===== src/rtl/pulse_encoder_if.sv =====
// pulse_encoder_if: request/data side and LED/status side of the pulse encoder
interface pulse_encoder_if #(
    parameter int PACKET_SIZE = 8
);
    logic [PACKET_SIZE-1:0] data_in;
    logic send;
    logic ready;
    logic signal;
    logic done;
    modport master (output data_in, send, input ready, signal, done);
    modport slave (input data_in, send, output ready, signal, done);
endinterface


===== src/rtl/pulse_encoder.sv =====
// pulse_encoder: serialises a word LSB first as single-cycle pulses whose spacing encodes each bit
module pulse_encoder #(
    parameter int PACKET_SIZE = 8,
    parameter int INTERVAL_LOW = 2,
    parameter int INTERVAL_HIGH = 4,
    parameter int GUARD = 4,
    parameter int CNT_W = 4
) (
    input logic clock,
    input logic reset,
    pulse_encoder_if.slave bus
);
    localparam int IDX_W = PACKET_SIZE > 1 ? $clog2(PACKET_SIZE) : 1;
    typedef enum logic [2:0] {S_IDLE, S_START, S_GAP, S_PULSE, S_GUARD} state_t;
    state_t state, state_n;
    logic [CNT_W-1:0] cnt, cnt_n, gap_last;
    logic [IDX_W-1:0] idx, idx_n;
    logic [PACKET_SIZE-1:0] sr, sr_n;
    logic signal_q, done_q, ready_q;
    if (PACKET_SIZE < 1 || INTERVAL_LOW < 1 || INTERVAL_HIGH <= INTERVAL_LOW || GUARD < 1 ||
        INTERVAL_HIGH >= 2 ** CNT_W || GUARD >= 2 ** CNT_W) begin : g_param_err
        $error("pulse_encoder: invalid parameters or CNT_W too narrow");
    end
    assign gap_last = sr[0] ? CNT_W'(INTERVAL_HIGH - 1) : CNT_W'(INTERVAL_LOW - 1);
    always_comb begin
        state_n = state;
        cnt_n = cnt;
        idx_n = idx;
        sr_n = sr;
        case (state)
            S_IDLE: begin
                if (bus.send) begin
                    state_n = S_START;
                    sr_n = bus.data_in;
                end
            end
            S_START: begin
                state_n = S_GAP;
                idx_n = '0;
                cnt_n = '0;
            end
            S_GAP: begin
                state_n = cnt == gap_last ? S_PULSE : S_GAP;
                cnt_n = cnt == gap_last ? cnt : cnt + 1'b1;
            end
            S_PULSE: begin
                cnt_n = '0;
                if (idx == IDX_W'(PACKET_SIZE - 1)) begin
                    state_n = S_GUARD;
                end else begin
                    state_n = S_GAP;
                    idx_n = idx + 1'b1;
                    sr_n = sr >> 1;
                end
            end
            S_GUARD: begin
                state_n = cnt == CNT_W'(GUARD - 1) ? S_IDLE : S_GUARD;
                cnt_n = cnt == CNT_W'(GUARD - 1) ? cnt : cnt + 1'b1;
            end
            default: state_n = S_IDLE;
        endcase
    end
    // outputs are registered from the next state so they line up with the state they describe
    always_ff @(posedge clock or negedge reset) begin
        if (!reset) begin
            state <= S_IDLE;
            cnt <= '0;
            idx <= '0;
            sr <= '0;
            signal_q <= 1'b0;
            done_q <= 1'b0;
            ready_q <= 1'b1;
        end else begin
            state <= state_n;
            cnt <= cnt_n;
            idx <= idx_n;
            sr <= sr_n;
            signal_q <= state_n == S_START || state_n == S_PULSE;
            done_q <= state == S_GUARD && state_n == S_IDLE;
            ready_q <= state_n == S_IDLE;
        end
    end
    assign bus.signal = signal_q;
    assign bus.done = done_q;
    assign bus.ready = ready_q;
endmodule

===== src/flat_wrapper.sv =====
// flat-port wrapper written by rule: the top's interface ports become plain ports
module pulse_encoder_flat 
#(
    parameter int PACKET_SIZE = 8,
    parameter int INTERVAL_LOW = 2,
    parameter int INTERVAL_HIGH = 4,
    parameter int GUARD = 4,
    parameter int CNT_W = 4
)
  (clock, reset, bus_data_in, bus_send, bus_ready, bus_signal, bus_done);
  pulse_encoder_if #(.PACKET_SIZE(PACKET_SIZE)) bus_i ();
  input logic clock;
  input logic reset;
  input wire logic [$bits(bus_i.data_in)-1:0] bus_data_in;
  input wire logic [$bits(bus_i.send)-1:0] bus_send;
  output wire logic [$bits(bus_i.ready)-1:0] bus_ready;
  output wire logic [$bits(bus_i.signal)-1:0] bus_signal;
  output wire logic [$bits(bus_i.done)-1:0] bus_done;
  assign bus_i.data_in = bus_data_in;
  assign bus_i.send = bus_send;
  assign bus_ready = bus_i.ready;
  assign bus_signal = bus_i.signal;
  assign bus_done = bus_i.done;
  pulse_encoder #(.PACKET_SIZE(PACKET_SIZE), .INTERVAL_LOW(INTERVAL_LOW), .INTERVAL_HIGH(INTERVAL_HIGH), .GUARD(GUARD), .CNT_W(CNT_W)) u_core (.clock(clock), .reset(reset), .bus(bus_i));
endmodule

===== config.mk =====
export PLATFORM = asap7
export DESIGN_NAME = pulse_encoder_flat
export DESIGN_NICKNAME = d
export VERILOG_FILES = /design/src/rtl/pulse_encoder_if.sv /design/src/rtl/pulse_encoder.sv /design/src/flat_wrapper.sv
export SDC_FILE = /design/constraint.sdc
export NUM_CORES = 1
export LEC_CHECK = 0
export BUFFER_PORTS_ARGS = -buffer_cell BUFx2_ASAP7_75t_R
export CAP_MARGIN = 20
export CORE_ASPECT_RATIO = 0.6
export CORE_MARGIN = 1
export CORE_UTILIZATION = 57
export CORNER = BC
export CTS_BUF_LIST = BUFx16f_ASAP7_75t_R
export DETAILED_ROUTE_END_ITERATION = 6
export GPL_ROUTABILITY_DRIVEN = 0
export GPL_TIMING_DRIVEN = 0
export HOLD_SLACK_MARGIN = 6.0
export PLACE_DENSITY = 0.88
export SYNTH_ARGS = -nofsm -noshare
export SYNTH_HDL_FRONTEND = slang
export SYNTH_SLANG_ARGS = --single-unit

===== constraint.sdc =====
# times in ps, capacitances in fF
create_clock -name clock -period 225 [get_ports clock]
set_input_delay 33.75 -clock clock [delete_from_list [all_inputs] [get_ports clock]]
set_output_delay 33.75 -clock clock [all_outputs]
set_load 5 [all_outputs]

Word-level counts from Yosys, hierarchy flattened

Cells that the tools add are included.

Multiplexer cells: 14
Add/sub/neg operators: 2
Bitwise logic cells: 0
Shift operators: 0
Reduce and logical (&&, ||, !) cells: 11
Divide/modulo/power cells: 0
Eq/ne operators: 13
$lt $le $gt $ge: 0
Multiply operators: 0

Operators with widths:

| cell                                                 | count |
|---|---|
| 2-to-1 mux 8 bit                                     | 2 |
| case mux 8 bit (2 select lines)                      | 1 |
| case mux 3 bit (5 select lines)                      | 1 |
| 2-to-1 mux 3 bit                                     | 4 |
| case mux 4 bit (3 select lines)                      | 1 |
| equality test 3 x 2 -> 1 bit (second input constant) | 3 |
| 2-to-1 mux 4 bit                                     | 2 |
| != test 2 bit (second input constant)                | 4 |
| equality test 3 x 1 -> 1 bit (second input constant) | 2 |
| equality test 3 bit (second input constant)          | 2 |
| zero test 3 bit                                      | 2 |
| case mux 3 bit (2 select lines)                      | 1 |
| AND reduction 3 bit                                  | 2 |
| adder 4 x 1 -> 4 bit (second input constant)         | 1 |
| equality test 4 x 2 -> 1 bit (second input constant) | 1 |
| equality test 4 bit                                  | 1 |
| nonzero test 2 bit                                   | 2 |
| adder 3 x 1 -> 3 bit (second input constant)         | 1 |
| nonzero test 3 bit                                   | 1 |
| 2-to-1 mux 2 bit                                     | 1 |
| AND reduction 2 bit                                  | 1 |
| OR reduction 2 bit                                   | 1 |
| logical AND 1 bit                                    | 1 |
| logical OR 1 bit                                     | 1 |
| 2-to-1 mux 1 bit                                     | 1 |

Bits in read-only memories: 0
Bits in writable memories: 0
Memories kept: 0
Logic and storage cells: 47
Input port bits: 11
Latch bits: 0
Register bits: 21

Longest topological paths before layout

Gate-level depths: netlist (run 1).

Word-level depth: 6
Mapped depth: 6
Depth with buffers taken out: 4

Worst setup path after synthesis (run 1)

Ideal clock, no wire load.

Path kind: reg-to-reg
Start point: reg u_core.cnt[1]
End point: reg u_core.cnt[1]
Buffers on the path: 0
Cell stages (with the launch flop): 5
Required time: 210.1 ps
Arrival time: 149.3 ps
Setup time: 14.9 ps
Path slack: 60.7 ps
Cell sequence: DFFASRHQNx1 > XNOR2x2 > AND5x1 > AO221x1 > AO32x1

Cells in the longest elaborated chain, start to end: 3
Elaborated cells on any way between the ends: 9
Classes of those cells: 1 x add/sub; 4 x eq/ne; 3 x mux; 1 x reduce/logical

Ends and longest elaborated chain:

| item                                                                   | line                                     | source |
|---|---|---|
| start: declaration                                                     | pulse_encoder.sv:16                      | `logic [CNT_W-1:0] cnt, cnt_n, gap_last;` |
| start signal: assignment                                               | pulse_encoder.sv:75                      | `cnt <= cnt_n;` |
| adder 4 x 1 -> 4 bit (tied with other cells)                           | pulse_encoder.sv:44, pulse_encoder.sv:58 |  |
| 2-to-1 mux 4 bit (tied with other cells)                               | pulse_encoder.sv:44                      | `cnt_n = cnt == gap_last ? cnt : cnt + 1'b1;` |
| case mux 4 bit (3 select lines) or AND reduction 3 bit (tied branches) | -                                        |  |

Parallel ways exist; a longest one is shown, timed or not. The select of a mux whose other input is x is not followed.
A chain may end at the register's enable or synchronous reset.

Final worst setup path (run 1)

Start point: reg u_core.state[2]
End point: reg u_core.sr[5]

Cells in the longest elaborated chain, start to end: 3
Elaborated cells on any way between the ends: 7
Classes of those cells: 3 x eq/ne; 1 x mux; 3 x reduce/logical

Ends and longest elaborated chain:

| item                                                                 | line                | source |
|---|---|---|
| start: declaration                                                   | pulse_encoder.sv:15 | `state_t state, state_n;` |
| start signal: assignment                                             | pulse_encoder.sv:74 | `state <= state_n;` |
| equality test 3 x 2 -> 1 bit or zero test 3 bit (tied branches)      | pulse_encoder.sv:30 | `case (state)` |
| != test 2 bit (no source line) or nonzero test 2 bit (tied branches) | -                   |  |
| AND reduction 3 bit (no source line)                                 | -                   |  |
| end signal: assignment                                               | pulse_encoder.sv:77 | `sr <= sr_n;` |
| end: declaration                                                     | pulse_encoder.sv:18 | `logic [PACKET_SIZE-1:0] sr, sr_n;` |

Parallel ways exist; a longest one is shown, timed or not.

==> results of run 1 <==
==> power by group <==
group	internal, mW	switching (mW)	leakage [nW]
sequential	0.207	0.0529	2.24
combinational	0.180	0.196	6.58
clock	0.122	0.0486	0.978
==> state kept, by name, indices dropped and copies added (netlist names) <==
register / flops
u_core.bus.done: 1
u_core.state: 2
u_core.idx: 3
u_core.cnt: 4
u_core.bus.signal: 1
u_core.bus.ready: 1
u_core.sr: 8
==> Yosys cell counts, types with 3 or more instances <==
master	instances	area, sq um
AND2x2	3	0.2624
AND3x1	9	0.7873
AO21x1	17	1.487
AO21x2	3	0.3062
AOI22x1	3	0.4374
BUFx6f	4	0.5832
DFFASRHQNx1	20	7.582
INVx1	18	0.7873
NAND2x1	6	0.5249
NOR2x1	12	1.050
OR3x1	4	0.3499
==> through the flow <==
stage	utilization	hold WS (ps)	instance area [sq um]	power [mW]	worst slack (ps)
after global placement	0.6884	43.02	19.42	0.6264	54.27
final	0.7225	13.71	20.38	0.8070	47.94
after floorplan	-	7.958	17.60	0.5878	60.75
after detailed placement	0.6884	43.65	19.42	0.6347	51.48
after CTS	0.7225	14.48	20.38	0.8066	50.83
after global routing	0.7225	14.63	20.38	0.8312	44.99
==> logic make-up (layout without fill, tap and decap cells) <==
logic type / after synthesis / in the layout / synth area share
and+or+nand+nor: 38 / 38 / 0.2043
AOI/OAI and AO/OA: 36 / 36 / 0.2452
buffers and inverters: 23 / 39 / 0.08609
DFF: 20 / 20 / 0.4522
other: 1 / 20 / 0.002609
xor gates and xnor gates: 1 / 1 / 0.009565
==> path summary, 6_finish.rpt <==
kind | endpoint | slack, ps | cells past startpoint
setup / recovery | u_core.sr[5] | 48 | 6
hold / removal | u_core.cnt[3] | 14 | 1
setup reg to reg | u_core.sr[5] | 48 | 6
hold reg to reg | u_core.idx[2] | 44 | 1
max in group asynchronous | u_core.bus.ready | 177 | 1
min in group clock | u_core.sr[7] | 20 | 2
==> cell type report <==
cell class,instances,area (sq um),share of cell area
clock buffer,3,0.9623,0.04721
tie,20,0.8748,0.04292
buffer,5,0.6561,0.03219
multi-input combinational,75,7.698,0.3777
timing repair buffer,13,0.9477,0.04650
sequential,20,7.582,0.3720
inverter,18,0.7873,0.03863
tap,30,0.8748,0.04292
==> metal layers <==
| layer | share of wire | up-vias |
|---|---|---|
| M1 | - | 458 |
| M4 | 0.14 | 13 |
| M3 | 0.47 | 89 |
| M7 | 0 | - |
| M2 | 0.36 | 628 |
| M5 | 0.033 | 0 |
| M6 | 0 | 0 |
==> critical path: cells and delay by family, from the launching register on <==
family | cells | cell delay [ps]
AOI/OAI and AO/OA | 2 | 50
buffers and inverters | 2 | 37
DFF | 1 | 41
and+or+nand+nor | 2 | 40
==> flow_metrics.tcl, run 1 <==
set metrics [dict create \
    cp_common_cell "BUFx6f" \
    crit_slowest_cell "DFFASRHQNx1" \
    routed-wl-m4_microns 41 \
    wl_per_cell_microns 1.647 \
    relSlewSlack 0.7974 \
    synth_ff_type "DFFASRHQNx1" \
    cellLeakagePower_nw 9.803 \
    mostFrequentLayoutCells "DFFASRHQNx1 (20), TIEHIx1 (20), INVx1 (18), AO21x1 (17), BUFx2 (14)" \
    clock-sinks 20 \
    setup_viol 0 \
    fmax_ghz 5.648 \
    power_density_nw_per_um2 39590 \
    die_x_microns 9.001 \
    grt_pass1_wl_microns 491 \
    grt_util_m2 0.1754 \
    row_count 15 \
    hold_viol 0 \
    layout-drive-gt1-share 0.2078 \
    core-area_sq_um 28.21 \
    worst_pin_slew_ps 64.84 \
    grt_max_degree 21 \
    setup.worst_path.start "u_core.state[2]" \
    m3_usage 0.1375 \
    finClkSkew_ps 1.818 \
    r2r-start "u_core.state[2]" \
    min_path_type "primary input to async pin" \
    dieHeight_microns 6.201 \
    crit_arrival_ps 201 \
    syn_area_sq_um 16.77 \
    crit_path_end_kind "register" \
    fin_tns_setup_ps 0 \
    final_cells 184 \
    synth_cells 119 \
    wl_m3_microns 141 \
    drt-total-wl_microns 303 \
    fillCellCount 142 \
    cts_root_buffer "BUFx16f" \
    busiest_layer "M2" \
    grt_pass1_vias 1119 \
    cts_buffers 3 \
    area_delta_synth_final_pct 21.56 \
    max_stage_delay_ps 41 \
    ys_seq_elements 20 \
    start_util 0.5943 \
    min_period_ps 177.1 \
    dp_cells 181 \
    synth.distinct_cells 26 \
    clk_latency_ps 29 \
    drtIter0Drc 19 \
    period_share 0.7869 \
    die_area_sq_um 55.82 \
    routed_via_density 6.457 \
    crit_type "register to register" \
    wl_m2_microns 109 \
    drc 0 \
    path_max_fanout 10 \
    maxCapViolCount 0 \
    io_buffers 13 \
    syn_avg_cell_area_sq_um 0.1409 \
    dpl.hpwl_microns 231.6 \
    grt_overflow 0 \
    ioPinCount 14 \
    ys_seq_area_frac 0.4522 \
    vias 1188 \
    num-nets-final 167 \
    crit_path_start_kind "register" \
    drtAntennaViolNets 0 \
    cts.path.max_buffers 2 \
    use_m4 0.03035 \
    rsz0062_at_grt "false" \
    crit_required_ps 249 \
    cts_hold_buf 0 \
    clk_pin_slew_ps 9 \
    cts_tree "done" \
    yosysWarningCount 1 \
    groute.usage.overall 0.07316 \
    cts_max_level 1 \
    first_pass_iters 4 \
    post-cts-setup-buffer-count 0 \
    cp_cell_sequence "BUFx6f > AND4x2 > AO31x2 > BUFx6f > NOR2x1 > AO21x2" \
    async_flop_share 1.000 \
    outcome "finished clean" \
    num_antenna_cells 0 \
    vdd_ir_drop_max_v 0.01035 \
    finalMaxSlewViolations 0 \
    cts_resized 0 \
]
(Power assumes the default switching activity.)
==> run 2, diff against run 1 <==
ABC_AREA = 1   (was unset)
CORE_UTILIZATION = 53   (was 57)
PLACE_DENSITY = 0.86   (was 0.88)
clock period = 160 ps   (was 225 ps; I/O delays follow)
==> run 2 against run 1 <==
Synthesized cell count increased by 18%. The flow now finishes with violations (negative setup slack). Combinational power increased by 67%. Setup slack got worse by 54 ps. Largest power group unchanged.
==> flow_metrics.tcl, run 2 <==
set metrics [dict create \
    dieHeight_microns 6.612 \
    power_density_nw_per_um2 47630 \
    worst_pin_slew_ps 68.57 \
    busiest_layer "M2" \
    syn_area_sq_um 18.79 \
    grt_overflow 0 \
    finalMaxSlewViolations 0 \
    die_x_microns 9.687 \
    ioPinCount 14 \
    synthTopCellsByArea "DFFASRHQNx1 (40%), NAND2x1 (17%), OAI21x1 (11%)" \
    async_flop_share 1.000 \
    ys_seq_elements 20 \
    grt_max_degree 21 \
    synthTopCellsByCount "NAND2x1 (37), INVx1 (24), DFFASRHQNx1 (20), OAI21x1 (18), NOR2x1 (10)" \
    num-nets-final 206 \
    fmax_ghz 6.027 \
    drtIter0Drc 22 \
    r2r_setup_slack_ps -6 \
    min_period_ps 165.9 \
    maxCapViolCount 0 \
    min_path_type "primary input to register" \
    m3_usage 0.1717 \
    grt_pass1_vias 1311 \
    max_flop_register "u_core.sr" \
    clk_pin_slew_ps 9 \
    yosysWarningCount 1 \
    final_common_cell "NAND2x1" \
    clock-sinks 20 \
    area_delta_synth_final_pct 31.42 \
    largest_reg_flops 8 \
    crit_required_ps 175 \
    dpl.hpwl_microns 251.8 \
    synth_top_area_cell "DFFASRHQNx1" \
    top_regs "u_core.sr: 8 flops, u_core.cnt: 4 flops, u_core.idx: 3 flops" \
    cts_root_buffer "BUFx16f" \
    crit_type "register to register" \
    drtAntennaViolNets 0 \
    relSlewSlack 0.7857 \
    finalPower_mw 1.176 \
    cts.path.max_buffers 2 \
    failed_checks "negative setup slack" \
    clk_latency_ps 29 \
    cp_common_cell "NOR2x2" \
    max_stage_delay_ps 41 \
    use_m4 0.03887 \
    drt-total-wl_microns 394 \
    synth.most_common_cell "NAND2x1" \
    first_pass_iters 3 \
    die_area_sq_um 64.05 \
    start_util 0.5714 \
    groute.usage.overall 0.08325 \
    period_share 1.037 \
    cellLeakagePower_nw 14.04 \
    routed-wl-m4_microns 45 \
    drc 0 \
    crit_arrival_ps 181 \
    grt_util_m2 0.1738 \
    wl_per_cell_microns 1.743 \
    syn_avg_cell_area_sq_um 0.1333 \
    fillCellCount 151 \
    cp_cell_sequence "BUFx6f > INVx4 > NOR2x2 > NAND2x2 > NOR2x2 > NOR2x2 > NAND2x1 > NAND2x1" \
    cts_buffers 3 \
    synth_ff_type "DFFASRHQNx1" \
    core-area_sq_um 32.89 \
    synth_cells 141 \
    finClkSkew_ps 1.829 \
    ys_seq_area_frac 0.4034 \
    cts_tree "done" \
    wl_m3_microns 201 \
    postLayoutCoreUtil 0.7509 \
    mostFrequentLayoutCells "NAND2x1 (33), DFFASRHQNx1 (20), TIEHIx1 (20), INVx1 (18), OAI21x1 (18)" \
    path_buf_inv 2 \
    crit_slowest_cell "DFFASRHQNx1" \
    cts_max_level 1 \
    num_antenna_cells 0 \
    crit_family "simple AND/OR/NAND/NOR gates" \
    setup_ws_ps -5.928 \
    crit_path_end_kind "register" \
    vias 1378 \
    synth_top_area_share 0.4034 \
    outcome "finished, violations left" \
    wl_m2_microns 134 \
    setup_viol 8 \
    synth.distinct_cells 22 \
    row_count 16 \
    io_buffers 13 \
    crit_path_start_kind "register" \
    grt_pass1_wl_microns 635 \
    vdd_ir_drop_max_v 0.01217 \
    path_max_fanout 7 \
    layout-drive-gt1-share 0.3196 \
    hold_viol 0 \
    rsz0062_at_grt "true" \
    routed_via_density 6.097 \
]
-- run 2: cell count changes after synthesis, moves of 3 or more --
| cell | change |
|---|---|
| AND3x1 | -8 |
| AO21x1 | -13 |
| AO21x2 | -3 |
| AOI21x1 | +4 |
| AOI22x1 | -3 |
| BUFx6f | -3 |
| INVx1 | +6 |
| NAND2x1 | +31 |
| NAND2x2 | +3 |
| NOR2x2 | +3 |
| OAI21x1 | +16 |
| OR3x1 | -4 |
-- run 2: worst reg2reg max path, stage delays in order (launching register included) --
cell	delay, ps
DFFASRHQNx1	41
BUFx6f	18
INVx4	7
NOR2x2	11
NAND2x2	20
NOR2x2	15
NOR2x2	19
NAND2x1	11
NAND2x1	10
-- run 2: repair_timing --
action / in CTS / in global routing
endpoints found under the setup margin: 15 / 15
resized for setup: 8 / 8
hold buffers: 1 / 0
pin swaps: 15 / 12
cloned: 1 / 0
setup buffers: 13 / 2
endpoints found under the hold margin: 5 / 0
-- run 2: logic make-up after synthesis --
family / after synthesis / share of synthesized area
buffers and inverters: 28 / 0.08068
AOI/OAI and AO/OA: 31 / 0.1885
and+or+nand+nor: 59 / 0.3080
DFF: 20 / 0.4034
other: 1 / 0.002327
xor gates and xnor gates: 2 / 0.01707
-- run 2: power breakdown --
group	internal, mW	switching (mW)
Combinational	0.249	0.379
Clock	0.173	0.0772
Sequential	0.246	0.0515
Total	0.669	0.508
-- run 2: path summary, 6_finish.rpt --
path	start	to	cells after the start
max	u_core.state[2]	u_core.sr[6]	8
min reg2reg	u_core.sr[7]	u_core.sr[7]	1
min in group asynchronous	reset	u_core.bus.done	2
min	bus_data_in[7]	u_core.sr[7]	3
max in group asynchronous	reset	u_core.bus.ready	2
max reg2reg	u_core.state[2]	u_core.sr[6]	8
-- run 2: per-stage QoR --
stage / setup TNS (ps) / hold slack [ps] / std cells / setup WS (ps) / instance area (sq um)
finish: -30.89 / 6.955 / 226 / -5.928 / 24.70
global route: -76.37 / 7.235 / 226 / -8.852 / 24.70
floorplan: -119.5 / -1.792 / 160 / -17.73 / 19.62
CTS: -1.457 / 7.180 / 224 / -0.8654 / 24.23
detailed placement: -291.1 / 34.75 / 205 / -31.22 / 21.51
global placement: -231.6 / 34.68 / 205 / -27.65 / 21.51
-- run 2: final cells by class --
| class | instances | area (sq um) | area share |
|---|---|---|---|
| plain buffers | 2 | 0.2624 | 0.01063 |
| clock buffers | 3 | 0.9623 | 0.03896 |
| clock inverters | 1 | 0.05832 | 0.002361 |
| inverters | 26 | 1.371 | 0.05549 |
| multi-input cells | 92 | 9.944 | 0.4026 |
| flip-flops and latches | 20 | 7.582 | 0.3070 |
| well taps | 32 | 0.9331 | 0.03778 |
| tie cells | 20 | 0.8748 | 0.03542 |
| repair buffers | 30 | 2.712 | 0.1098 |
-- run 2: routing by layer --
| metal | part of all wire | vias to the layer above |
|---|---|---|
| M7 | 0 | - |
| M6 | 0 | 0 |
| M5 | 0.030 | 0 |
| M4 | 0.11 | 19 |
| M3 | 0.51 | 98 |
| M2 | 0.34 | 745 |
| M1 | - | 516 |
==> run 3, diff against run 2 <==
MAX_ROUTING_LAYER = M5   (was unset)
==> run 3 against run 2 <==
Core utilization did not move. Flip-flop and latch count stayed put. Clock power about the same. First-iteration DRC count down 41%. Fmax about the same. Largest cell class unchanged. Highest routed layer unchanged. Total power hardly changed. The flow still finishes with violations (negative setup slack). Count of clock-buffer cells in the layout is the same. Critical path depth unchanged.
==> flow_metrics.tcl, run 3 (synthesis results as in run 2) <==
set metrics [dict create \
    setup_viol 7 \
    crit_path_start_kind "register" \
    drt-total-wl_microns 396 \
    r2r-start "u_core.state[2]" \
    area_delta_synth_final_pct 31.42 \
    groute.usage.overall 0.1086 \
    setup.worst_path.start "u_core.state[2]" \
    first_pass_iters 3 \
    final_common_cell "NAND2x1" \
    hold_viol 0 \
    fillCellCount 151 \
    crit_slowest_cell "DFFASRHQNx1" \
    p_seq_frac 0.253 \
    min_path_type "primary input to register" \
    cts_buffers 3 \
    relSlewSlack 0.7822 \
    final_cells 226 \
    drtIter0Drc 13 \
    num-nets-final 206 \
    hold_end "u_core.sr[7]" \
    die_area_sq_um 64.05 \
    clk_pin_slew_ps 9 \
    rsz0062_at_grt "true" \
    grt_pass1_vias 1308 \
    layout-drive-gt1-share 0.3196 \
    p_int_uw 668.6 \
    power_density_nw_per_um2 47660 \
    row_count 16 \
    num_antenna_cells 0 \
    crit_family "simple AND/OR/NAND/NOR gates" \
    grt_pass1_wl_microns 633 \
    crit_arrival_ps 181 \
    cts.path.max_buffers 2 \
    postLayoutCoreUtil 0.7509 \
    path_buf_inv 2 \
    max_stage_delay_ps 41 \
    io_buffers 13 \
    dieHeight_microns 6.612 \
    vdd_ir_drop_max_v 0.01220 \
    grt_max_degree 21 \
    dpl.hpwl_microns 251.8 \
    clk_latency_ps 29 \
    crit_path_end_kind "register" \
    period_share 1.038 \
    clock-sinks 20 \
    hold_depth 3 \
    crit_type "register to register" \
    routed_via_density 6.035 \
    rr_endpoint "u_core.sr[6]" \
    die_x_microns 9.687 \
    mostFrequentLayoutCells "NAND2x1 (33), DFFASRHQNx1 (20), TIEHIx1 (20), INVx1 (18), OAI21x1 (18)" \
    start_util 0.5714 \
    comb_power_share 0.535 \
    grt_util_m2 0.1768 \
    maxCapViolCount 0 \
    vias 1364 \
    cts_max_level 1 \
    cellLeakagePower_nw 14.04 \
    outcome "finished, violations left" \
    crit_required_ps 175 \
    busiest_layer "M2" \
    reg2reg_depth 8 \
    grt_overflow 0 \
    r2r_setup_slack_ps -6 \
    drc 0 \
    core-area_sq_um 32.89 \
    top_regs "u_core.sr: 8 flops, u_core.cnt: 4 flops, u_core.idx: 3 flops" \
    worst_pin_slew_ps 69.68 \
    cts_tree "done" \
    hp-start "bus_data_in[7]" \
    dp_cells 205 \
    setup_ws_ps -6.038 \
    cts_root_buffer "BUFx16f" \
    cp_cell_sequence "BUFx6f > INVx4 > NOR2x2 > NAND2x2 > NOR2x2 > NOR2x2 > NAND2x1 > NAND2x1" \
    cp_common_cell "NOR2x2" \
    largest_reg_flops 8 \
    finClkSkew_ps 1.509 \
    finalMaxSlewViolations 0 \
    m3_usage 0.1712 \
    failed_checks "negative setup slack" \
    fmax_ghz 6.023 \
    p_clk_frac 0.213 \
    switching_power_uw 508.5 \
    use_m4 0.03557 \
    p_sw_frac 0.4320 \
    drtAntennaViolNets 0 \
    ioPinCount 14 \
    wl_per_cell_microns 1.752 \
    max_flop_register "u_core.sr" \
    path_max_fanout 7 \
    min_period_ps 166.0 \
]
run 3: final cells by class:
type	instances	area [sq um]	share of cell area
sequential	20	7.582	0.3070
timing repair buffer	30	2.712	0.1098
tap	32	0.9331	0.03778
inverter	26	1.371	0.05549
tie	20	0.8748	0.03542
clock inverter	1	0.05832	0.002361
clock buffer	3	0.9623	0.03896
buffer	2	0.2624	0.01063
multi-input combinational	92	9.944	0.4026
run 3: timing repair:
action,in CTS,in global routing
gates resized for setup,8,8
endpoints found under the hold margin,6,0
gates cloned,1,0
pin swaps,16,11
setup buffers,13,2
setup endpoints to repair,15,15
hold buffers,1,0
run 3: per-stage QoR:
step	setup slack (ps)	power (mW)	setup TNS (ps)	hold slack [ps]	instance area [sq um]
floorplan	-17.73	0.7575	-119.5	-1.792	19.62
global placement	-27.74	0.8046	-232.5	34.69	21.51
detailed placement	-31.31	0.8196	-292.1	34.77	21.51
CTS	-0.9557	1.140	-1.738	7.138	24.23
global route	-8.852	1.211	-76.37	7.275	24.70
finish	-6.038	1.177	-33.03	7.226	24.70
run 3: worst max-delay path by stage:
stage | endpoint | depth (start not counted)
after detailed placement | u_core.sr[5] | 7
after floorplan | u_core.sr[5] | 8
final | u_core.sr[6] | 8
after CTS | u_core.sr[1] | 9
after global placement | u_core.sr[5] | 7
after global routing | u_core.sr[6] | 8
run 3: power groups by stage:
stage / clock (mW) / sequential, mW / combinational, mW
global route: 0.257 / 0.299 / 0.655
finish: 0.250 / 0.297 / 0.630
floorplan: 0 / 0.306 / 0.452
global placement: 0 / 0.310 / 0.495
detailed placement: 0 / 0.313 / 0.507
CTS: 0.252 / 0.300 / 0.588
run 3: worst register-to-register path, stage by stage, from the launching register on:
cell         delay (ps)
DFFASRHQNx1          41
BUFx6f               18
INVx4                 7
NOR2x2               11
NAND2x2              20
NOR2x2               15
NOR2x2               19
NAND2x1              11
NAND2x1              10
run 3: routing by layer:
| metal | up-vias | wire length, microns |
|---|---|---|
| M2 | 741 | 139 |
| M5 | 0 | 11 |
| M4 | 13 | 43 |
| M3 | 94 | 201 |
| M6 | 0 | 0 |
| M7 | - | 0 |
| M1 | 516 | - |
